--- src/rtl/multicycle_control_fsm_if.sv ---
// Control bundle between the multi-cycle RV32I main controller and its datapath.
// master: the controller; slave: the datapath / memory side.
interface multicycle_control_fsm_if #(
  parameter int unsigned CNT_W = 32
);
  logic [6:0]       opcode_i;
  logic             mem_ready_i;
  logic             stall_i;
  logic             mem_req_o;
  logic             mem_we_o;
  logic             iord_o;
  logic             ir_write_o;
  logic             pc_write_o;
  logic [1:0]       alu_src_a_o;
  logic [1:0]       alu_src_b_o;
  logic [1:0]       alu_opmode_o;
  logic             reg_write_o;
  logic             mem_to_reg_o;
  logic             branch_o;
  logic             jump_o;
  logic             instr_done_o;
  logic             illegal_o;
  logic             timeout_o;
  logic [3:0]       state_o;
  logic [CNT_W-1:0] instret_o;

  modport master (
    input  opcode_i, mem_ready_i, stall_i,
    output mem_req_o, mem_we_o, iord_o, ir_write_o, pc_write_o,
           alu_src_a_o, alu_src_b_o, alu_opmode_o, reg_write_o, mem_to_reg_o,
           branch_o, jump_o, instr_done_o, illegal_o, timeout_o, state_o, instret_o
  );

  modport slave (
    output opcode_i, mem_ready_i, stall_i,
    input  mem_req_o, mem_we_o, iord_o, ir_write_o, pc_write_o,
           alu_src_a_o, alu_src_b_o, alu_opmode_o, reg_write_o, mem_to_reg_o,
           branch_o, jump_o, instr_done_o, illegal_o, timeout_o, state_o, instret_o
  );
endinterface

--- src/rtl/multicycle_control_fsm.sv ---
// Multi-cycle RV32I main control FSM: FETCH -> DECODE -> EXEC/MEM -> WB with
// memory handshake, wait-state timeout, global stall and illegal-opcode trap.
// Optional retired-instruction counter enabled by defining CTRL_INSTRET_EN.
module multicycle_control_fsm #(
  parameter int unsigned TIMEOUT_CYCLES = 16,
  parameter int unsigned CNT_W          = 32
) (
  input logic                       clk_i,
  input logic                       rst_ni,
  multicycle_control_fsm_if.master  bus
);

  typedef enum logic [3:0] {
    IDLE     = 4'd0,
    FETCH    = 4'd1,
    DECODE   = 4'd2,
    EXEC_R   = 4'd3,
    EXEC_I   = 4'd4,
    MEM_ADDR = 4'd5,
    MEM_RD   = 4'd6,
    MEM_WR   = 4'd7,
    WB_MEM   = 4'd8,
    WB_ALU   = 4'd9,
    BRANCH   = 4'd10,
    JUMP     = 4'd11,
    LUI      = 4'd12,
    TRAP     = 4'd13
  } state_e;

  localparam int unsigned TW = (TIMEOUT_CYCLES > 1) ? $clog2(TIMEOUT_CYCLES) : 1;
  localparam logic [TW-1:0] T_LAST = TW'(TIMEOUT_CYCLES - 1);

  // Moore part of the outputs; ready/stall gating is applied after the register.
  typedef struct packed {
    logic       mem_req;
    logic       mem_we;
    logic       iord;
    logic       fetch;
    logic [1:0] src_a;
    logic [1:0] src_b;
    logic [1:0] opmode;
    logic       reg_write;
    logic       mem_to_reg;
    logic       branch;
    logic       jump;
    logic       done;
    logic       done_rdy;
  } ctl_t;

  function automatic ctl_t decode(input state_e s);
    ctl_t c;
    c = '0;
    case (s)
      FETCH:    begin c.mem_req = 1'b1; c.fetch = 1'b1; c.src_b = 2'b01; end
      DECODE:   c.src_b = 2'b10;
      EXEC_R:   begin c.src_a = 2'b01; c.opmode = 2'b10; end
      EXEC_I:   begin c.src_a = 2'b01; c.src_b = 2'b10; c.opmode = 2'b11; end
      MEM_ADDR: begin c.src_a = 2'b01; c.src_b = 2'b10; end
      MEM_RD:   begin c.mem_req = 1'b1; c.iord = 1'b1; end
      MEM_WR:   begin c.mem_req = 1'b1; c.mem_we = 1'b1; c.iord = 1'b1; c.done_rdy = 1'b1; end
      WB_MEM:   begin c.reg_write = 1'b1; c.mem_to_reg = 1'b1; c.done = 1'b1; end
      WB_ALU:   begin c.reg_write = 1'b1; c.done = 1'b1; end
      BRANCH:   begin c.branch = 1'b1; c.src_a = 2'b01; c.opmode = 2'b01; c.done = 1'b1; end
      JUMP:     begin c.jump = 1'b1; c.reg_write = 1'b1; c.done = 1'b1; end
      LUI:      begin c.src_a = 2'b10; c.src_b = 2'b10; c.reg_write = 1'b1; c.done = 1'b1; end
      default:  c = '0;
    endcase
    return c;
  endfunction

  state_e        state;
  state_e        nxt;
  ctl_t          ctl;
  logic [TW-1:0] wait_cnt;
  logic          illegal_q;
  logic          timeout_q;
  logic          set_ill;
  logic          set_to;
  logic          go;
  logic          ready;
  logic          done;

  assign go    = ~bus.stall_i;
  assign ready = bus.mem_ready_i;

  // Next-state selection, including timeout and illegal-opcode trap requests.
  always_comb begin
    nxt     = state;
    set_ill = 1'b0;
    set_to  = 1'b0;
    if (go) begin
      case (state)
        IDLE:     nxt = FETCH;
        FETCH, MEM_RD, MEM_WR: begin
          if (ready) begin
            nxt = (state == FETCH) ? DECODE : (state == MEM_RD) ? WB_MEM : FETCH;
          end else if (wait_cnt == T_LAST) begin
            nxt    = TRAP;
            set_to = 1'b1;
          end
        end
        DECODE: begin
          case (bus.opcode_i)
            7'b0110011:             nxt = EXEC_R;
            7'b0010011:             nxt = EXEC_I;
            7'b0000011, 7'b0100011: nxt = MEM_ADDR;
            7'b1100011:             nxt = BRANCH;
            7'b1101111, 7'b1100111: nxt = JUMP;
            7'b0110111:             nxt = LUI;
            default: begin
              nxt     = TRAP;
              set_ill = 1'b1;
            end
          endcase
        end
        EXEC_R, EXEC_I:        nxt = WB_ALU;
        MEM_ADDR:              nxt = bus.opcode_i[5] ? MEM_WR : MEM_RD;
        WB_MEM, WB_ALU, BRANCH, JUMP, LUI: nxt = FETCH;
        TRAP:                  nxt = TRAP;
        default: begin
          nxt     = TRAP;
          set_ill = 1'b1;
        end
      endcase
    end
  end

  // State, registered Moore decode (of the state being entered), wait counter and sticky flags.
  always_ff @(posedge clk_i or negedge rst_ni) begin
    if (!rst_ni) begin
      state     <= IDLE;
      ctl       <= '0;
      wait_cnt  <= '0;
      illegal_q <= 1'b0;
      timeout_q <= 1'b0;
    end else begin
      state <= nxt;
      ctl   <= decode(nxt);
      if (nxt != state) begin
        wait_cnt <= '0;
      end else if (go && ctl.mem_req && !ready) begin
        wait_cnt <= wait_cnt + 1'b1;
      end
      if (set_ill) illegal_q <= 1'b1;
      if (set_to)  timeout_q <= 1'b1;
    end
  end

  assign done = (ctl.done | (ctl.done_rdy & ready)) & go;

  assign bus.mem_req_o    = ctl.mem_req & go;
  assign bus.mem_we_o     = ctl.mem_we & go;
  assign bus.iord_o       = ctl.iord;
  assign bus.ir_write_o   = ctl.fetch & ready & go;
  assign bus.pc_write_o   = ((ctl.fetch & ready) | ctl.jump) & go;
  assign bus.alu_src_a_o  = ctl.src_a;
  assign bus.alu_src_b_o  = ctl.src_b;
  assign bus.alu_opmode_o = ctl.opmode;
  assign bus.reg_write_o  = ctl.reg_write & go;
  assign bus.mem_to_reg_o = ctl.mem_to_reg;
  assign bus.branch_o     = ctl.branch;
  assign bus.jump_o       = ctl.jump;
  assign bus.instr_done_o = done;
  assign bus.illegal_o    = illegal_q;
  assign bus.timeout_o    = timeout_q;
  assign bus.state_o      = state;

`ifdef CTRL_INSTRET_EN
  logic [CNT_W-1:0] instret;

  // Saturating count of retired instructions.
  always_ff @(posedge clk_i or negedge rst_ni) begin
    if (!rst_ni) begin
      instret <= '0;
    end else if (done && (instret != '1)) begin
      instret <= instret + 1'b1;
    end
  end

  assign bus.instret_o = instret;
`else
  assign bus.instret_o = '0;
`endif

endmodule

--- src/flat_wrapper.sv ---
// flat-port wrapper written by rule: the top's interface ports become plain ports
module multicycle_control_fsm_flat 
#(
  parameter int unsigned TIMEOUT_CYCLES = 16,
  parameter int unsigned CNT_W          = 32
)
  (clk_i, rst_ni, bus_opcode_i, bus_mem_ready_i, bus_stall_i, bus_mem_req_o, bus_mem_we_o, bus_iord_o, bus_ir_write_o, bus_pc_write_o, bus_alu_src_a_o, bus_alu_src_b_o, bus_alu_opmode_o, bus_reg_write_o, bus_mem_to_reg_o, bus_branch_o, bus_jump_o, bus_instr_done_o, bus_illegal_o, bus_timeout_o, bus_state_o, bus_instret_o);
  multicycle_control_fsm_if #(.CNT_W(CNT_W)) bus_i ();
  input logic clk_i;
  input logic rst_ni;
  input wire logic [$bits(bus_i.opcode_i)-1:0] bus_opcode_i;
  input wire logic [$bits(bus_i.mem_ready_i)-1:0] bus_mem_ready_i;
  input wire logic [$bits(bus_i.stall_i)-1:0] bus_stall_i;
  output wire logic [$bits(bus_i.mem_req_o)-1:0] bus_mem_req_o;
  output wire logic [$bits(bus_i.mem_we_o)-1:0] bus_mem_we_o;
  output wire logic [$bits(bus_i.iord_o)-1:0] bus_iord_o;
  output wire logic [$bits(bus_i.ir_write_o)-1:0] bus_ir_write_o;
  output wire logic [$bits(bus_i.pc_write_o)-1:0] bus_pc_write_o;
  output wire logic [$bits(bus_i.alu_src_a_o)-1:0] bus_alu_src_a_o;
  output wire logic [$bits(bus_i.alu_src_b_o)-1:0] bus_alu_src_b_o;
  output wire logic [$bits(bus_i.alu_opmode_o)-1:0] bus_alu_opmode_o;
  output wire logic [$bits(bus_i.reg_write_o)-1:0] bus_reg_write_o;
  output wire logic [$bits(bus_i.mem_to_reg_o)-1:0] bus_mem_to_reg_o;
  output wire logic [$bits(bus_i.branch_o)-1:0] bus_branch_o;
  output wire logic [$bits(bus_i.jump_o)-1:0] bus_jump_o;
  output wire logic [$bits(bus_i.instr_done_o)-1:0] bus_instr_done_o;
  output wire logic [$bits(bus_i.illegal_o)-1:0] bus_illegal_o;
  output wire logic [$bits(bus_i.timeout_o)-1:0] bus_timeout_o;
  output wire logic [$bits(bus_i.state_o)-1:0] bus_state_o;
  output wire logic [$bits(bus_i.instret_o)-1:0] bus_instret_o;
  assign bus_i.opcode_i = bus_opcode_i;
  assign bus_i.mem_ready_i = bus_mem_ready_i;
  assign bus_i.stall_i = bus_stall_i;
  assign bus_mem_req_o = bus_i.mem_req_o;
  assign bus_mem_we_o = bus_i.mem_we_o;
  assign bus_iord_o = bus_i.iord_o;
  assign bus_ir_write_o = bus_i.ir_write_o;
  assign bus_pc_write_o = bus_i.pc_write_o;
  assign bus_alu_src_a_o = bus_i.alu_src_a_o;
  assign bus_alu_src_b_o = bus_i.alu_src_b_o;
  assign bus_alu_opmode_o = bus_i.alu_opmode_o;
  assign bus_reg_write_o = bus_i.reg_write_o;
  assign bus_mem_to_reg_o = bus_i.mem_to_reg_o;
  assign bus_branch_o = bus_i.branch_o;
  assign bus_jump_o = bus_i.jump_o;
  assign bus_instr_done_o = bus_i.instr_done_o;
  assign bus_illegal_o = bus_i.illegal_o;
  assign bus_timeout_o = bus_i.timeout_o;
  assign bus_state_o = bus_i.state_o;
  assign bus_instret_o = bus_i.instret_o;
  multicycle_control_fsm #(.TIMEOUT_CYCLES(TIMEOUT_CYCLES), .CNT_W(CNT_W)) u_core (.clk_i(clk_i), .rst_ni(rst_ni), .bus(bus_i));
endmodule
--- config.mk ---
export PLATFORM = ihp-sg13g2
export DESIGN_NAME = multicycle_control_fsm_flat
export DESIGN_NICKNAME = d
export VERILOG_FILES = /design/src/rtl/multicycle_control_fsm_if.sv /design/src/rtl/multicycle_control_fsm.sv /design/src/flat_wrapper.sv
export SDC_FILE = /design/constraint.sdc
export NUM_CORES = 1
export LEC_CHECK = 0
export ABC_AREA = 1
export CAP_MARGIN = 10
export CORE_UTILIZATION = 60
export CTS_BUF_LIST = sg13g2_buf_8 sg13g2_buf_16
export DETAILED_ROUTE_END_ITERATION = 6
export DONT_BUFFER_PORTS = 1
export GPL_TIMING_DRIVEN = 0
export PLACE_DENSITY_LB_ADDON = 0.3
export SLEW_MARGIN = 20
export SYNTH_ARGS = -nofsm -noshare
export SYNTH_HDL_FRONTEND = slang
export SYNTH_SLANG_ARGS = --single-unit
export TNS_END_PERCENT = 20
--- constraint.sdc ---
create_clock -name clk_i -period 3.48 [get_ports clk_i]
set_input_delay 0.348 -clock clk_i [delete_from_list [all_inputs] [get_ports clk_i]]
set_output_delay 0.348 -clock clk_i [all_outputs]
set_load 0.02 [all_outputs]
==> metrics.md <==
| Metric | Value |
|---|---|
| Yosys reg bits | `24` |
| Share of layout cells above drive strength 1 | `10.4%` |
| Top cells by area, synth | `dfrbpq_1 41%, buf_1 9.7%, nor2_1 9.7%` |
| Ys Warns | `1` |
| Complex-gate fraction of the synthesized area | `4.41%` |
| Sink Count | `24` |
| RSZ-0062 raised after global routing | `no` |
| DR pass1 iterations | `4` |
| Multiplexer area fraction after synthesis | `0%` |
| I/O pin total | `65` |
| DR WL/cell | `19.1 um` |
| Vias per cell | `4.75` |
| Rows | `17` |
| CTS Buf Count | `5` |
| Chip height | `104 um` |
| Slew Limit Fails | `0` |
| First-pass GRT wire length | `8300 um` |
| Top cells by count, synth | `38 x buf_1, 38 x nor2_1, 33 x nand2_1, 24 x dfrbpq_1, 23 x inv_1` |
| Clk slew on worst S/H paths | `0.03 ns` |
| Area of the multi-input gates | `1220 um2` |
| CTS tree | `built` |
| Synth unique cells | `24` |
| Initial antenna violation count | `0` |
| Total net switching power | `313 uW` |
| Synthesized area per cell | `12.2 um2` |
| Detailed Route WL | `5170 um` |
| Final HPWL DP | `4260 um` |
| Top FF cell, synth | `dfrbpq_1` |
| Resize count post-CTS | `0` |
| ANT nets after route | `0` |
| Largest net degree at the start of global routing | `25` |
| Initial Util | `64.8%` |
| H-tree depth | `2` |
| Yosys top cell area share | `41.4%` |
| Flop-to-flop setup slack | `1.97 ns` |
| Worst-Skew Late Latency | `0.14 ns` |
| Grt Metal3 use | `10.9%` |
| Final Setup Violations | `0` |
| Share of total power in sequential cells | `53.5%` |
| Crit Path Class | `in -> reg` |
| GRT Max-Usage Layer | `Metal2` |
| Placed Instances | `265` |
| Leading area contributor after synthesis | `dfrbpq_1` |
| Drt initial violations | `67` |
| Vias | `1,283` |
| DIE AREA | `10,800 um2` |
| Worst slew margin | `90.1%` |
| ANT cells | `0` |
| Vias in the first global route | `1,290` |
| VDD IR max | `3240 uV` |
| Crit path max-delay cell type | `buf_1` |
| Simple-gate share of the synthesized area | `37.4%` |
| Max-fanout violation count | `0` |
| Hold WC Path Type | `in -> async` |
| GPL Wtd Cong | `0.514` |
| TNS Setup | `0 ns` |
| Leak | `0.0861 uW` |
| Clock buffer depth | `2` |
| Mapped Area | `2840 um2` |
| Cell Count, Final, Fillers Out | `270` |
| # fillers | `226` |
| CTS Hold Bufs | `0` |
| Layout area overhead | `12.6%` |
| XOR/XNOR Fraction of Synth Area | `1.02%` |
| Sequential cell area | `1180 um2` |
| Max stage delay on crit path | `0.17 ns` |
| Well Taps | `0` |
| Mapped Cells | `232` |
| Die Wd | `104 um` |
| Worst path arrival time | `1.55 ns` |
| Sw frac | `31.4%` |
| CP endpoint kind | `register` |
| Final Cycle Share | `44.0%` |
| NumNets Final | `283` |
| Logic pwr share | `29.8%` |
| Area after DPL | `3080 um2` |
| Post-CTS Setup Bufs | `0` |
| Endpoints failing hold | `0` |
| Crit-path cells | `buf_2 -> buf_1 -> inv_2 -> buf_1 -> nand3_1 -> nor2_1 -> nand2_1 -> nand2_1 -> nand3_1 -> nor2_1 -> nor2_1 -> nand2_1` |
| Post-synthesis sequential area ratio | `41.4%` |
| Clock power share | `16.7%` |
| Core footprint | `4380 um2` |
| WP data required | `3.50 ns` |
| Period minus WS final | `1.53 ns` |
| Status | `completed` |
| Slew @ Worst Pin | `0.249 ns` |
| CTS Root Cell | `buf_8` |
| Buffers added on ports | `0` |
| GR Overflow Total | `0` |
| Fin util | `73.0%` |
| Clock Skews | `0.00114 ns` |
| Max Cap Viol | `0` |
| Total track usage | `7.12%` |
| Metal4 Resource Use GR | `0%` |
| GRT Metal2 Usage | `18.6%` |
| Fmax | `654 MHz` |
| Int Pwr | `685 uW` |
| Pwr dens | `312 nW/um2` |
| Crit-path max FO | `8` |
| # DRC | `0` |
| Startpoint Class | `input port` |
| Main combinational cell family by area after synthesis | `simple AND/OR/NAND/NOR gates` |
| Design Area, Final | `3200 um2` |
layout by cell type, fill, tap and decap left out, types with 6 or more instances in the layout:
| master | n |
|---|---|
| nor3_1 | 6 |
| nand2_1 | 33 |
| tielo | 32 |
| nand3_1 | 22 |
| buf_1 | 40 |
| nor2_1 | 38 |
| dfrbpq_1 | 24 |
| nor2_2 | 6 |
| nand2_2 | 9 |
| inv_1 | 23 |
flip-flops by register name, indices dropped and copies added (netlist names), 2 cells and up:
signal / count
u_core.bus.alu_opmode_o: 2
u_core.bus.alu_src_a_o: 2
u_core.bus.alu_src_b_o: 2
u_core.bus.state_o: 4
u_core.wait_cnt: 4
u_core.ctl: 4
final cells by class:
cell class	instances	share of cell area (%)
Multi-Input combinational cell	141	38.1
Sequential cell	24	36.8
Buffer	39	8.91
Tie cell	32	7.26
Inverter	27	4.82
Clock buffer	5	3.69
Timing Repair Buffer	2	0.454
routing by layer:
layer | up-vias | part of all wire, % | routed length (um)
Metal5 | - | 0 | 0
Metal4 | 0 | 1.5 | 77
Metal3 | 18 | 43 | 2210
Metal2 | 519 | 56 | 2880
Metal1 | 746 | - | -
cells by family after synthesis:
logic type                count (synthesis)
DFF                                      24
xor gates and xnor gates                  2
and+or+nand+nor                         127
other                                     1
AOI/OAI and AO/OA                        12
buffers and inverters                    66
power groups by stage:
stage / combinational (uW) / clock, uW / sequential [uW]
2_1_floorplan: 249 / 0 / 524
3_3_place_gp: 289 / 0 / 538
3_5_place_dp: 294 / 0 / 539
4_1_cts: 296 / 169 / 536
5_1_grt: 339 / 180 / 544
6_report: 298 / 166 / 535
path summary, 6_finish.rpt:
| kind | endpoint | from | cells past startpoint |
|---|---|---|---|
| worst max register to register | u_core.bus.alu_src_a_o[0]$_DFF_PN0_ | u_core.bus.state_o[0]$_DFF_PN0_ | 12 |
| worst max-delay path | u_core.bus.alu_src_a_o[0]$_DFF_PN0_ | bus_stall_i | 12 |
| min in group clk_i | u_core.bus.timeout_o$_DFFE_PN0P_ | u_core.bus.timeout_o$_DFFE_PN0P_ | 2 |
| max in group asynchronous | u_core.wait_cnt[1]$_DFFE_PN0P_ | rst_ni | 0 |
| worst min-delay path | u_core.bus.alu_opmode_o[1]$_DFF_PN0_ | rst_ni | 0 |
| worst min register to register | u_core.bus.timeout_o$_DFFE_PN0P_ | u_core.bus.timeout_o$_DFFE_PN0P_ | 2 |
per-stage QoR:
stage / setup WS [ns] / total power, uW / hold slack (ns)
6_report: 1.95 / 999 / 0.304
5_1_grt: 1.77 / 1060 / 0.295
4_1_cts: 1.96 / 1000 / 0.302
3_5_place_dp: 1.84 / 834 / 0.339
3_3_place_gp: 2.05 / 827 / 0.338
2_1_floorplan: 2.24 / 773 / 0.315
critical path: cells and delay by family:
| kind | cells | cell delay, ns |
|---|---|---|
| simple gates | 8 | 0.78 |
| buf+inv | 4 | 0.44 |
Note: power is estimated with default switching activity, not from simulation.
